`config.mk`:
```
export PLATFORM = asap7
export DESIGN_NAME = ps2_key_rx_flat
export DESIGN_NICKNAME = d
export VERILOG_FILES = /design/src/rtl/ps2_key_rx_if.sv /design/src/rtl/ps2_key_rx.sv /design/src/flat_wrapper.sv
export SDC_FILE = /design/constraint.sdc
export NUM_CORES = 1
export LEC_CHECK = 0
export ABC_AREA = 1
export BUFFER_PORTS_ARGS = -buffer_cell BUFx4_ASAP7_75t_R
export CORE_UTILIZATION = 40
export CORNER = WC
export DETAILED_ROUTE_END_ITERATION = 16
export SETUP_SLACK_MARGIN = 30.0
export SYNTH_ARGS = -nofsm -noshare
export SYNTH_HDL_FRONTEND = slang
export SYNTH_SLANG_ARGS = --single-unit
```
`constraint.sdc`:
```
# times in ps, capacitances in fF
create_clock -name iCLK -period 470 [get_ports iCLK]
set_input_delay 94 -clock iCLK [delete_from_list [all_inputs] [get_ports iCLK]]
set_output_delay 94 -clock iCLK [all_outputs]
set_load 3 [all_outputs]
```
`src/rtl/ps2_key_rx_if.sv`:
```
// -----------------------------------------------------------------------------
// ps2_key_rx_if
// Key-event stream from the PS/2 receiver to the game core.
//   evt_valid  : head of the event FIFO holds an event
//   evt_ready  : consumer accepts the head event this cycle
//   evt_code   : scan code with E0/F0 prefixes stripped
//   evt_ext    : event was preceded by E0
//   evt_break  : event was preceded by F0 (key release)
// master = event producer (receiver), slave = event consumer (game core).
// -----------------------------------------------------------------------------
interface ps2_key_rx_if;
    logic       evt_valid;
    logic       evt_ready;
    logic [7:0] evt_code;
    logic       evt_ext;
    logic       evt_break;

    modport master (
        output evt_valid,
        output evt_code,
        output evt_ext,
        output evt_break,
        input  evt_ready
    );

    modport slave (
        input  evt_valid,
        input  evt_code,
        input  evt_ext,
        input  evt_break,
        output evt_ready
    );
endinterface

```
`src/rtl/ps2_key_rx.sv`:
```
// -----------------------------------------------------------------------------
// ps2_key_rx
// PS/2 keyboard receiver. Deglitches the raw PS/2 clock/data pins, deserialises
// 11-bit device-to-host frames, folds E0/F0 prefixes into single key events and
// buffers them in a first-word-fall-through FIFO with a valid/ready handshake.
//
// Ports:
//   iCLK       in   system clock (25 MHz video clock)
//   iRST_N     in   asynchronous active-low reset
//   iPS2_CLK   in   raw PS/2 clock pin (asynchronous)
//   iPS2_DAT   in   raw PS/2 data pin (asynchronous)
//   evt        if   event stream (master side), see ps2_key_rx_if
//   oFRAME_ERR out  one-cycle pulse: bad start/stop/parity bit or timeout
//   oOVERFLOW  out  one-cycle pulse: event dropped because the FIFO was full
// -----------------------------------------------------------------------------
module ps2_key_rx #(
    parameter int FILTER_LEN     = 4,      // 1..15 stable cycles to accept a change
    parameter int TIMEOUT_CYCLES = 50000,  // max idle cycles between bits in a frame
    parameter int FIFO_DEPTH     = 4       // power of 2, >= 2
) (
    input  logic            iCLK,
    input  logic            iRST_N,
    input  logic            iPS2_CLK,
    input  logic            iPS2_DAT,
    ps2_key_rx_if.master    evt,
    output logic            oFRAME_ERR,
    output logic            oOVERFLOW
);

    localparam int FW = 4;
    localparam int TW = $clog2(TIMEOUT_CYCLES + 1);
    localparam int AW = $clog2(FIFO_DEPTH);
    localparam int CW = AW + 1;

    localparam logic [1:0] ST_IDLE  = 2'd0;
    localparam logic [1:0] ST_SHIFT = 2'd1;
    localparam logic [1:0] ST_CHECK = 2'd2;

    // ------------------------------------------------------------------
    // Input conditioning: line 0 = PS/2 clock, line 1 = PS/2 data.
    // ------------------------------------------------------------------
    logic [1:0] pin_raw;
    logic [1:0] line_filt;

    assign pin_raw = {iPS2_DAT, iPS2_CLK};

    genvar gi;
    generate
        for (gi = 0; gi < 2; gi++) begin : g_line
            logic          sync1_reg;
            logic          sync2_reg;
            logic          filt_reg;
            logic [FW-1:0] fcnt_reg;

            // Bus idles high, so every stage resets to 1 to avoid a
            // spurious falling edge right after reset.
            always_ff @(posedge iCLK or negedge iRST_N) begin
                if (!iRST_N) begin
                    sync1_reg <= 1'b1;
                    sync2_reg <= 1'b1;
                    filt_reg  <= 1'b1;
                    fcnt_reg  <= '0;
                end else begin
                    sync1_reg <= pin_raw[gi];
                    sync2_reg <= sync1_reg;
                    // Count consecutive cycles of disagreement; any agreement
                    // restarts the count so short glitches are rejected.
                    if (sync2_reg == filt_reg) begin
                        fcnt_reg <= '0;
                    end else if (fcnt_reg == FW'(FILTER_LEN - 1)) begin
                        filt_reg <= sync2_reg;
                        fcnt_reg <= '0;
                    end else begin
                        fcnt_reg <= fcnt_reg + FW'(1);
                    end
                end
            end

            assign line_filt[gi] = filt_reg;
        end
    endgenerate

    logic clk_prev_reg;
    logic strobe_reg;

    always_ff @(posedge iCLK or negedge iRST_N) begin
        if (!iRST_N) begin
            clk_prev_reg <= 1'b1;
            strobe_reg   <= 1'b0;
        end else begin
            clk_prev_reg <= line_filt[0];
            strobe_reg   <= clk_prev_reg & ~line_filt[0];
        end
    end

    // ------------------------------------------------------------------
    // Frame FSM and prefix decoder
    // ------------------------------------------------------------------
    logic [1:0]    state_reg;
    logic [3:0]    bitcnt_reg;
    logic [10:0]   shift_reg;
    logic [TW-1:0] tcnt_reg;
    logic          ext_pend_reg;
    logic          brk_pend_reg;
    logic          frame_err_reg;

    logic [7:0]    rx_byte;
    logic          frame_good;
    logic          is_prefix;
    logic          push;
    logic [9:0]    push_data;

    assign rx_byte    = shift_reg[8:1];
    assign frame_good = ~shift_reg[0] & shift_reg[10] & (^shift_reg[9:1]);
    assign is_prefix  = (rx_byte == 8'hE0) || (rx_byte == 8'hF0);
    assign push       = (state_reg == ST_CHECK) && frame_good && !is_prefix;
    assign push_data  = {rx_byte, ext_pend_reg, brk_pend_reg};

    always_ff @(posedge iCLK or negedge iRST_N) begin
        if (!iRST_N) begin
            state_reg     <= ST_IDLE;
            bitcnt_reg    <= '0;
            shift_reg     <= '0;
            tcnt_reg      <= '0;
            ext_pend_reg  <= 1'b0;
            brk_pend_reg  <= 1'b0;
            frame_err_reg <= 1'b0;
        end else begin
            frame_err_reg <= 1'b0;
            case (state_reg)
                ST_IDLE: begin
                    if (strobe_reg) begin
                        shift_reg  <= {10'b0, line_filt[1]};
                        bitcnt_reg <= 4'd1;
                        tcnt_reg   <= '0;
                        state_reg  <= ST_SHIFT;
                    end
                end
                ST_SHIFT: begin
                    // A strobe wins over a coincident timeout.
                    if (strobe_reg) begin
                        shift_reg[bitcnt_reg] <= line_filt[1];
                        bitcnt_reg            <= bitcnt_reg + 4'd1;
                        tcnt_reg              <= '0;
                        if (bitcnt_reg == 4'd10) begin
                            state_reg <= ST_CHECK;
                        end
                    end else if (tcnt_reg == TW'(TIMEOUT_CYCLES)) begin
                        state_reg     <= ST_IDLE;
                        bitcnt_reg    <= '0;
                        tcnt_reg      <= '0;
                        frame_err_reg <= 1'b1;
                        ext_pend_reg  <= 1'b0;
                        brk_pend_reg  <= 1'b0;
                    end else begin
                        tcnt_reg <= tcnt_reg + TW'(1);
                    end
                end
                ST_CHECK: begin
                    state_reg  <= ST_IDLE;
                    bitcnt_reg <= '0;
                    tcnt_reg   <= '0;
                    if (frame_good) begin
                        if (rx_byte == 8'hE0) begin
                            ext_pend_reg <= 1'b1;
                        end else if (rx_byte == 8'hF0) begin
                            brk_pend_reg <= 1'b1;
                        end else begin
                            ext_pend_reg <= 1'b0;
                            brk_pend_reg <= 1'b0;
                        end
                    end else begin
                        frame_err_reg <= 1'b1;
                        ext_pend_reg  <= 1'b0;
                        brk_pend_reg  <= 1'b0;
                    end
                end
                default: begin
                    state_reg <= ST_IDLE;
                end
            endcase
        end
    end

    // ------------------------------------------------------------------
    // Event FIFO (first-word-fall-through)
    // ------------------------------------------------------------------
    logic [9:0]    mem [FIFO_DEPTH];
    logic [AW-1:0] wr_ptr_reg;
    logic [AW-1:0] rd_ptr_reg;
    logic [CW-1:0] count_reg;
    logic          overflow_reg;

    logic          fifo_valid;
    logic          fifo_full;
    logic          pop;
    logic          wr_en;
    logic [9:0]    head;

    assign fifo_valid = (count_reg != '0);
    assign fifo_full  = (count_reg == CW'(FIFO_DEPTH));
    assign pop        = fifo_valid & evt.evt_ready;
    // A full FIFO still accepts a push when the head leaves the same cycle.
    assign wr_en      = push & (~fifo_full | pop);
    assign head       = mem[rd_ptr_reg];

    always_ff @(posedge iCLK) begin
        if (wr_en) begin
            mem[wr_ptr_reg] <= push_data;
        end
    end

    always_ff @(posedge iCLK or negedge iRST_N) begin
        if (!iRST_N) begin
            wr_ptr_reg   <= '0;
            rd_ptr_reg   <= '0;
            count_reg    <= '0;
            overflow_reg <= 1'b0;
        end else begin
            overflow_reg <= push & fifo_full & ~pop;
            if (wr_en) begin
                wr_ptr_reg <= wr_ptr_reg + AW'(1);
            end
            if (pop) begin
                rd_ptr_reg <= rd_ptr_reg + AW'(1);
            end
            case ({wr_en, pop})
                2'b10:   count_reg <= count_reg + CW'(1);
                2'b01:   count_reg <= count_reg - CW'(1);
                default: count_reg <= count_reg;
            endcase
        end
    end

    // Payload is forced to 0 while empty so every output reads 0 in reset.
    assign evt.evt_valid = fifo_valid;
    assign evt.evt_code  = fifo_valid ? head[9:2] : 8'h00;
    assign evt.evt_ext   = fifo_valid & head[1];
    assign evt.evt_break = fifo_valid & head[0];
    assign oFRAME_ERR    = frame_err_reg;
    assign oOVERFLOW     = overflow_reg;

endmodule

```
`src/flat_wrapper.sv`:
```
// flat-port wrapper written by rule: the top's interface ports become plain ports
module ps2_key_rx_flat 
#(
    parameter int FILTER_LEN     = 4,                                               
    parameter int TIMEOUT_CYCLES = 50000,                                            
    parameter int FIFO_DEPTH     = 4                          
)
  (iCLK, iRST_N, iPS2_CLK, iPS2_DAT, oFRAME_ERR, oOVERFLOW, evt_evt_valid, evt_evt_code, evt_evt_ext, evt_evt_break, evt_evt_ready);
  ps2_key_rx_if evt_i ();
  input  logic iCLK;
  input  logic iRST_N;
  input  logic iPS2_CLK;
  input  logic iPS2_DAT;
  output logic oFRAME_ERR;
  output logic oOVERFLOW;
  output wire logic [$bits(evt_i.evt_valid)-1:0] evt_evt_valid;
  output wire logic [$bits(evt_i.evt_code)-1:0] evt_evt_code;
  output wire logic [$bits(evt_i.evt_ext)-1:0] evt_evt_ext;
  output wire logic [$bits(evt_i.evt_break)-1:0] evt_evt_break;
  input wire logic [$bits(evt_i.evt_ready)-1:0] evt_evt_ready;
  assign evt_evt_valid = evt_i.evt_valid;
  assign evt_evt_code = evt_i.evt_code;
  assign evt_evt_ext = evt_i.evt_ext;
  assign evt_evt_break = evt_i.evt_break;
  assign evt_i.evt_ready = evt_evt_ready;
  ps2_key_rx #(.FILTER_LEN(FILTER_LEN), .TIMEOUT_CYCLES(TIMEOUT_CYCLES), .FIFO_DEPTH(FIFO_DEPTH)) u_core (.iCLK(iCLK), .iRST_N(iRST_N), .iPS2_CLK(iPS2_CLK), .iPS2_DAT(iPS2_DAT), .evt(evt_i), .oFRAME_ERR(oFRAME_ERR), .oOVERFLOW(oOVERFLOW));
endmodule
```
==> results of run 1 <==
## layer usage
layer  vias up  global-route usage [%]
M1        2138                       -
M2        3033                    16.9
M3         228                    15.3
M4          17                    1.64
M5           0                    1.31
M6           0                       0
M7           -                       0
## per-stage QoR
step | power, mW | area, um2 | setup WS (ps)
floorplan | 0.480 | 82.3 | -30.1
global placement | 0.545 | 87.3 | -22.4
detailed placement | 0.549 | 87.3 | -32.4
CTS | 0.698 | 92.8 | -29.5
global route | 0.728 | 93.7 | -46.4
finish | 0.701 | 93.7 | -30.3
## power by group through the flow
stage / combinational [mW] / clock, mW / sequential, mW
6_report: 0.368 / 0.116 / 0.217
5_1_grt: 0.386 / 0.124 / 0.219
4_1_cts: 0.363 / 0.118 / 0.217
3_5_place_dp: 0.325 / 0 / 0.224
3_3_place_gp: 0.322 / 0 / 0.223
2_1_floorplan: 0.257 / 0 / 0.223
## placed cells by master (no fill, tap or decap), types with 9 or more instances in the layout
cell type / instances
BUFx6f: 22
OR3x1: 34
NAND2x1: 56
TIEHIx1: 60
AOI21x1: 22
OA21x2: 9
AO21x1: 93
NAND3x1: 13
DFFASRHQNx1: 60
NAND2x2: 10
XOR2x2: 13
DFFHQNx1: 40
BUFx2: 48
OAI21x1: 16
NOR2x1: 30
AND2x2: 16
AND3x1: 23
AO32x1: 12
BUFx3: 12
BUFx4: 15
INVx1: 68
## layout make-up
cell class,count,area [um2]
Clock buffer,11,1.30
Tap cell,102,2.97
Multi-Input combinational cell,379,39.3
Inverter,77,3.56
Sequential cell,100,34.4
Tie cell,60,2.62
Clock inverter,5,0.714
Fill cell,1004,99.6
Timing Repair Buffer,90,8.89
## cells in the mapped netlist
master,number
OR2x2,2
OAI22x1,2
NAND2x1,59
AO32x1,12
AO21x1,93
OA211x2,3
XNOR2x2,4
DFFHQNx1,40
NAND2x2,7
BUFx3,3
NOR2x2,1
BUFx2,32
NAND3x1,14
NOR3x1,1
TIEHIx1,1
DFFASRHQNx1,60
NOR2x1,34
NAND3x2,1
OR3x1,34
BUFx6f,3
INVx1,76
AOI21x1,22
XOR2x2,13
INVx3,1
AOI211x1,4
BUFx5,1
AND3x1,26
AND2x2,16
AOI22x1,1
OA21x2,9
AND4x1,3
OR5x1,2
OAI21x1,16
## critical path, cell delays in order (launching register included)
cell,delay [ps]
DFFASRHQNx1,120
XOR2x2,74
NAND2x2,21
NAND3x1,26
NAND2x1,26
AOI21x1,32
NAND3x2,24
NOR2x2,34
INVx6,35
OR3x1,61
NAND2x2,18
## kinds of logic after synthesis
family	Yosys count	share of synthesized area, %
AO/OA/AOI/OAI	162	20.6
XOR/XNOR	17	3.43
buffers and inverters	116	8.24
flip-flops	100	43.3
other	1	0.0550
AND/OR/NAND/NOR	200	24.4
## repair_timing
action / CTS / global route
pin swaps: 18 / 34
hold buffers: 2 / 0
resized for setup: 63 / 16
endpoints found under the setup margin: 68 / 72
endpoints found under the hold margin: 2 / 0
gates cloned: 5 / 0
setup buffers: 16 / 7
## path summary, 6_finish.rpt
path | from | end | slack, ps
hold / removal | iRST_N | u_core.g_line[0].fcnt_reg[2] | 22
setup reg to reg | u_core.shift_reg[4] | u_core.mem[1][5] | -30
min in group iCLK | iPS2_DAT | u_core.g_line[1].sync1_reg | 25
setup / recovery | u_core.shift_reg[4] | u_core.mem[1][5] | -30
max in group asynchronous | iRST_N | u_core.shift_reg[5] | 300
hold reg to reg | u_core.g_line[0].sync1_reg | u_core.g_line[0].sync2_reg | 69
==> impl_metrics.yaml, run 1 <==
sta:
  period_minus_slack_ps: 500
  setup_viol: 57
  rsz0062_at_grt: "true"
  finalCritPeriodShare_pct: 106
  hold_slack_ps: 22.0
  fin_setup_tns_ps: -1241
  max_freq_ghz: 2.00
  worst_pin_slew_ps: 193
  relSlewSlack_pct: 39.5
  finalWorstSetupSlack_ps: -30.3
  fin_skew_ps: 9.34
  drv_slew: 0
  hold_violations: 0
routing:
  m4WireLength_um: 93
  top_layer: "M5"
  drtAntennaViolNets: 0
  wl_mm: 1.51
  drc: 0
  wl_m3_um: 785
  vias_per_cell: 6.57
  wl_per_cell_um: 1.83
  routedLengthm2_um: 615
  drtIter0Drc: 99
  dr.pass1.iters: 4
  via_count: 5416
synth:
  synth_area_per_cell_um2: 0.133
  yosys_warnings: 1
  yosysUniqueCellTypes: 33
  synth_seq_cells: 100
  yosysSeqAreaShare_pct: 43.3
  synth_top_area_share_pct: 28.6
  syn_area_um2: 79.5
  synthTopCellsByArea: "DFFASRHQNx1 29%, DFFHQNx1 15%, AO21x1 10%, NAND2x1 6.5%, INVx1 4.2%"
  postSynthCellCount: 596
  yosysTopAreaCell: "DFFASRHQNx1"
cts:
  clockBufferDepth: 2
  htree_levels: 3
  cts_root_buffer: "BUFx4"
  path_clk_slew_ps: 47
  clock_latency_ps: 100
  cts_made_buffers: 9
  cts_tree: "done"
  clock_sinks: 100
run:
  maxCapViolCount: 0
final_layout:
  area_growth_pct: 18.0
  utilization_pct: 48.5
  largest_register_ff_count: 40
  n_antenna_cell: 0
  nets: 722
  final_cells: 824
  drive_above_1_share_pct: 25.3
pwr:
  internal_power_uw: 416
  peakVddDrop_uv: 2530
  p_sw_share_pct: 40.5
  p_switching_uw: 284
  clkPwrFrac_pct: 16.6
  pwr-share-seq_pct: 31.0
  p_per_area_nw_per_um2: 7480
  p_leak_nw: 1060
  p_comb_share_pct: 52.5
place:
  numPortBuffers: 17
  place_inst: 779
  place_congestion: 0.557
  dp.final_hpwl_mm: 1.08
global_routing:
  grt_pass1_wl_mm: 2.47
  grt_overflow: 0
  grt_usage_pct: 7.27
  grt_pass1_vias: 5138
  grt_max_degree: 49
floorplan:
  die_h_um: 16.1
  io_pins: 18
  die-area_um2: 259
  num_rows: 51
  fp.dieW_um: 16.1
  core_region_area_um2: 193
  start_util_pct: 41.1
worst_setup_path:
  crit_arrival_ps: 576
  reg2regPathDepth: 10
  cp-end-kind: "flop"
  cp-start-kind: "flop"
  required_ps: 546
  critPathKind: "reg -> reg"
  cp_max_fo: 30
status:
  violations: "negative setup slack"
  status: "complete, but fails checks"
worst_hold_path:
  min_path_type: "in -> async"
Power figures use the tool's default switching activity.
==> run 2, diff against run 1 <==
--- a/config.mk
+++ b/config.mk
@@ -7,9 +7,11 @@
 export LEC_CHECK = 0
 export ABC_AREA = 1
 export BUFFER_PORTS_ARGS = -buffer_cell BUFx4_ASAP7_75t_R
+export CORE_MARGIN = 2
 export CORE_UTILIZATION = 40
 export CORNER = WC
 export DETAILED_ROUTE_END_ITERATION = 16
+export RECOVER_POWER = 50
 export SETUP_SLACK_MARGIN = 30.0
 export SYNTH_ARGS = -nofsm -noshare
 export SYNTH_HDL_FRONTEND = slang
==> run 2 against run 1 <==
Effect of this change: the flow finishes with violations (max-slew violations, negative setup slack); die area rose by 26%; core utilization rose by 0.60 points; final cell count rose by 0.97%; worst setup slack improved by 1.4 ps; clock-buffer cell count rose by 1; sequential power barely moved.
==> impl_metrics.yaml, run 2 (synthesis gave the netlist of run 1 again) <==
status:
  status: "complete, but fails checks"
  violations: "max-slew violations, negative setup slack"
final_layout:
  area_growth_pct: 19.4
  largest_register_ff_count: 40
  final_cell_mix: "93 x AO21x1, 68 x INVx1, 62 x BUFx2"
  drive_above_1_share_pct: 26.7
  utilization_pct: 49.1
  fillers: 1002
  n_antenna_cell: 0
  nets: 730
  final_common_cell: "AO21x1"
  final_cells: 832
worst_setup_path:
  required_ps: 540
  worst-path-buf-inv: 1
  cp_max_fo: 5
  critPathSlowestCell: "DFFASRHQNx1"
  crit_path_max_incr_delay_ps: 119
  worst_path_most_repeated_cell: "XOR2x2"
  cp-start-kind: "flop"
  crit_arrival_ps: 569
  cp_cell_sequence: "XOR2x2, NAND2x2, NAND3x1, NAND2x1, NOR2x1, NOR3x2, AND3x4, BUFx6f, XOR2x2"
  cp-end-kind: "flop"
  critPathKind: "reg -> reg"
  cp_top_family: "simple AND/OR/NAND/NOR gates"
place:
  pre_cts_slack_ps: -33.9
  dp.final_hpwl_mm: 1.08
  numPortBuffers: 17
  place_congestion: 0.564
  place_inst: 783
floorplan:
  io_pins: 18
  die_h_um: 18.1
  core_region_area_um2: 193
  start_util_pct: 41.1
  num_rows: 51
  die-area_um2: 327
  fp.dieW_um: 18.1
global_routing:
  grt_pass1_vias: 4963
  grt_usage_pct: 5.68
  grt_pass1_wl_mm: 2.44
  grt_overflow: 0
  grt_max_degree: 52
routing:
  dr.pass1.iters: 2
  via_count: 5467
  wl_per_cell_um: 1.82
  drc: 0
  vias_per_cell: 6.57
  drtAntennaViolNets: 0
  wl_mm: 1.52
  drtIter0Drc: 135
cts:
  clock_sinks: 100
  cts_tree: "done"
  cts_root_buffer: "BUFx4"
  htree_levels: 3
  path_clk_slew_ps: 47
  cts_made_buffers: 9
  clock_latency_ps: 99
  clockBufferDepth: 2
sta:
  setup_viol: 57
  finalWorstSetupSlack_ps: -28.8
  fin_skew_ps: 8.29
  period_minus_slack_ps: 499
  fin_setup_tns_ps: -1088
  worst_pin_slew_ps: 362
  finalCritPeriodShare_pct: 106
  rsz0062_at_grt: "true"
  hold_violations: 0
  relSlewSlack_pct: -13.1
  drv_slew: 52
  max_freq_ghz: 2.00
run:
  maxCapViolCount: 0
pwr:
  p_total_uw: 735
  p_leak_nw: 1070
  clkPwrFrac_pct: 19.4
  internal_power_uw: 448
  p_sw_share_pct: 39.0
  p_comb_share_pct: 51.1
  peakVddDrop_uv: 2990
  p_per_area_nw_per_um2: 7750
  p_switching_uw: 287
  pwr-share-seq_pct: 29.5
worst_hold_path:
  min_path_type: "in -> reg"
## run 2: cell count changes in the layout (fill, tap and decap cells not counted), moves of 2 or more
| cell | change |
|---|---|
| BUFx2 | +14 |
| BUFx24 | +2 |
| BUFx3 | -2 |
| BUFx6f | -2 |
## run 2: final timing paths
kind,start,endpoint,slack (ps),depth (start not counted)
max,u_core.shift_reg[4],u_core.wr_ptr_reg[1],-29,9
min,iPS2_CLK,u_core.g_line[0].sync1_reg,25,2
max reg2reg,u_core.shift_reg[4],u_core.wr_ptr_reg[1],-29,9
min reg2reg,u_core.g_line[0].sync1_reg,u_core.g_line[0].sync2_reg,68,1
max in group asynchronous,iRST_N,u_core.state_reg[1],214,2
min in group asynchronous,iRST_N,u_core.g_line[0].fcnt_reg[2],69,1
## run 2: timing repair
item	in CTS	in global routing
cloned	3	1
endpoints found under the setup margin	65	68
setup buffers	13	15
hold buffers	2	0
hold endpoints to repair	2	0
pin swaps	13	18
gates resized for setup	57	17
## run 2: cell type report
| cell class | instances | area (um2) | share of cell area, % |
|---|---|---|---|
| multi-input cells | 379 | 39.6 | 41.8 |
| inverters | 77 | 3.56 | 3.75 |
| clock buffers | 12 | 2.00 | 2.11 |
| clock inverters | 4 | 0.612 | 0.645 |
| well taps | 102 | 2.97 | 3.13 |
| repair buffers | 98 | 9.08 | 9.57 |
| flip-flops and latches | 100 | 34.4 | 36.3 |
| tie cells | 60 | 2.62 | 2.77 |
## run 2: per-layer routing
layer,GRT usage [%],vias up,wire [um]
M5,1.06,0,18
M7,0,-,0
M2,13.5,3065,616
M4,1.37,18,115
M6,0,0,0
M3,11.6,231,767
M1,-,2153,-
## run 2: metrics by stage
step | hold slack [ps] | area, um2
3_3_place_gp | 68.0 | 87.6
6_report | 25.1 | 94.9
4_1_cts | 20.2 | 93.2
5_1_grt | 16.3 | 94.9
3_5_place_dp | 68.8 | 87.6
2_1_floorplan | 51.2 | 82.3
## run 2: power by group through the flow
stage | Clock (mW) | Sequential [mW] | Combinational [mW]
2_1_floorplan | 0 | 0.223 | 0.257
3_3_place_gp | 0 | 0.223 | 0.327
3_5_place_dp | 0 | 0.224 | 0.329
4_1_cts | 0.146 | 0.217 | 0.359
5_1_grt | 0.152 | 0.219 | 0.394
6_report | 0.143 | 0.217 | 0.376
==> run 3, diff against run 2 <==
--- a/config.mk
+++ b/config.mk
@@ -5,8 +5,8 @@
 export SDC_FILE = /design/constraint.sdc
 export NUM_CORES = 1
 export LEC_CHECK = 0
-export ABC_AREA = 1
 export BUFFER_PORTS_ARGS = -buffer_cell BUFx4_ASAP7_75t_R
+export CAP_MARGIN = 20
 export CORE_MARGIN = 2
 export CORE_UTILIZATION = 40
 export CORNER = WC
==> run 3 against run 2 <==
Effect of this change: the run still ends with max-slew violations, negative setup slack unresolved; clock power is 4% higher; cell area is 0.60% higher; fmax is 3.9% lower; wire length is 3.4% lower; highest routed layer unchanged.
==> impl_metrics.yaml, run 3 <==
synth:
  synth-compound-area-share_pct: 18.8
  yosysUniqueCellTypes: 36
  synth_seq_cells: 100
  yosysSeqAreaShare_pct: 44.8
  yosys.area_share.simple_pct: 24.0
  synth_top_area_share_pct: 29.6
  syn_area_um2: 76.8
  synthTopCellsByArea: "DFFASRHQNx1 30%, DFFHQNx1 15%, NAND2x1 5.8%, AND2x2 4.8%, OA21x2 4.7%"
  yosysTopAreaCell: "DFFASRHQNx1"
  yosys_warnings: 1
  ys.flop_type: "DFFASRHQNx1"
  synth_area_per_cell_um2: 0.141
  synth_commonest_cells: "62 x INVx1, 60 x DFFASRHQNx1, 51 x NAND2x1"
  yosysMostFrequentCell: "INVx1"
  postSynthCellCount: 545
  async_flop_share_pct: 60.0
  synth_comb_area_leader: "simple AND/OR/NAND/NOR gates"
  synth_adder_area_share_pct: 0
  synthXorXnorAreaFrac_pct: 4.71
final_layout:
  nets: 712
  area_growth_pct: 24.3
  final_common_cell: "BUFx2"
  fillers: 962
  final_cell_mix: "65 x BUFx2, 60 x DFFASRHQNx1, 60 x TIEHIx1"
  final_area_um2: 95.5
  n_antenna_cell: 0
  largest_register_ff_count: 40
  drive_above_1_share_pct: 41.3
  utilization_pct: 51.3
worst_setup_path:
  cp-end-kind: "flop"
  crit_arrival_ps: 596
  required_ps: 547
  crit_path_max_incr_delay_ps: 109
  worst_path_most_repeated_cell: "XNOR2x1"
  critPathSlowestCell: "DFFASRHQNx1"
  cp_max_fo: 5
  cp_top_family: "XOR/XNOR gates"
  reg2reg_to: "u_core.mem[1][8]"
  cp-start-kind: "flop"
  r2r-start: "u_core.shift_reg[7]"
  critPathKind: "reg -> reg"
  r2r_setup_slack_ps: -49
  worst-path-buf-inv: 1
  cp_cell_sequence: "XNOR2x1, XNOR2x1, XNOR2x2, OR4x2, BUFx6f, AO211x2, AND2x2, AOI21x1"
  reg2regPathDepth: 8
place:
  dp.final_hpwl_um: 969
  postPlaceCellArea_um2: 85.8
  numPortBuffers: 17
  pre_cts_slack_ps: -49.5
  place_congestion: 0.535
routing:
  vias_per_cell: 6.43
  wl_mm: 1.47
  drtAntennaViolNets: 0
  drc: 0
  drtIter0Drc: 92
  dr.pass1.iters: 2
  via_count: 5223
  wl_per_cell_um: 1.81
pwr:
  internal_power_uw: 478
  p_sw_share_pct: 35.2
  peakVddDrop_uv: 2600
  p_leak_nw: 1230
  p_per_area_nw_per_um2: 7740
  p_comb_share_pct: 50.2
  clkPwrFrac_pct: 20.2
  pwr-share-seq_pct: 29.7
  p_switching_uw: 260
  p_total_uw: 739
run:
  maxCapViolCount: 0
cts:
  cts_made_buffers: 9
  clock_latency_ps: 99
  path_clk_slew_ps: 46
  htree_levels: 3
  clock_sinks: 100
  cts_tree: "done"
  clockBufferDepth: 2
  cts_root_buffer: "BUFx4"
global_routing:
  grt_pass1_wl_mm: 2.33
  grt_usage_pct: 5.58
  grt_max_degree: 61
  grt_pass1_vias: 4805
  grt_overflow: 0
floorplan:
  start_util_pct: 41.3
  die-area_um2: 319
  io_pins: 18
  core_region_area_um2: 186
  num_rows: 50
  die_h_um: 17.9
  fp.dieW_um: 17.9
sta:
  relSlewSlack_pct: -34.5
  period_minus_slack_ps: 519
  fin_skew_ps: 8.40
  max_freq_ghz: 1.93
  finalCritPeriodShare_pct: 110
  setup_viol: 58
  finalWorstSetupSlack_ps: -48.9
  hold_slack_ps: 28.4
  rsz0062_at_grt: "true"
  drv_slew: 61
  worst_pin_slew_ps: 430
  hold_violations: 0
worst_hold_path:
  hp-start: "iPS2_DAT"
  min_path_type: "in -> reg"
  holdPathEnd: "u_core.g_line[1].sync1_reg"
  whs_path_depth: 2
status:
  violations: "max-slew violations, negative setup slack"
  status: "complete, but fails checks"
run 3: cell types whose count changed after synthesis, sizes merged, moves of 10 or more:
cell / previous run / this run
AND2: 16 / 47
AO21: 93 / 24
INV: 77 / 62
NAND2: 66 / 52
NAND3: 15 / 2
NOR2: 35 / 15
OA21: 9 / 35
OA211: 3 / 21
OR2: 2 / 17
OR3: 34 / 19
XNOR2: 4 / 14
run 3: area by class of cell:
class / instances / area, um2 / share of cell area (%)
tap: 100 / 2.92 / 3.05
inverter: 62 / 2.81 / 2.95
sequential: 100 / 34.4 / 36.0
timing repair buffer: 121 / 12.3 / 12.9
multi-input combinational: 353 / 37.9 / 39.7
clock inverter: 1 / 0.0583 / 0.0611
clock buffer: 15 / 2.49 / 2.61
tie: 60 / 2.62 / 2.75
run 3: what timing repair did:
item	4_1_cts	5_1_grt
hold buffers	1	1
pin swaps	33	28
setup buffers	22	17
hold endpoints to repair	1	1
setup endpoints to repair	67	77
cloned	8	1
resized for setup	64	26
run 3: per-layer routing:
| layer | global-route usage (%) | wire length [um] |
|---|---|---|
| M2 | 12.4 | 589 |
| M3 | 11.9 | 781 |
| M4 | 1.69 | 81 |
| M5 | 0.913 | 14 |
| M6 | 0 | 0 |
| M7 | 0 | 0 |
run 3: cell families after synthesis:
| family | count (synthesis) |
|---|---|
| buf+inv | 94 |
| flops | 100 |
| compound gates | 130 |
| xor+xnor | 22 |
| other cells | 1 |
| simple gates | 198 |
run 3: power groups by stage:
stage	Combinational [mW]	Sequential (mW)	Clock, mW
finish	0.371	0.219	0.149
CTS	0.356	0.219	0.150
global route	0.387	0.221	0.157
global placement	0.293	0.226	0
floorplan	0.246	0.219	0
detailed placement	0.296	0.227	0
run 3: stage by stage:
stage          TNS [ps]  instances
6_report          -2075        812
4_1_cts           -2007        793
5_1_grt           -2888        812
3_5_place_dp      -1762        747
3_3_place_gp      -1432        747
2_1_floorplan     -1085        604
run 3: worst max path at each step:
stage,start,endpoint,slack [ps],cells past startpoint
floorplan,u_core.shift_reg[7],u_core.mem[3][7],-43,9
global placement,u_core.shift_reg[2],u_core.mem[1][8],-41,8
detailed placement,u_core.shift_reg[2],u_core.mem[1][1],-49,8
CTS,u_core.shift_reg[7],u_core.mem[2][0],-46,7
global route,u_core.shift_reg[7],u_core.mem[2][0],-59,7
finish,u_core.shift_reg[7],u_core.mem[1][8],-49,8
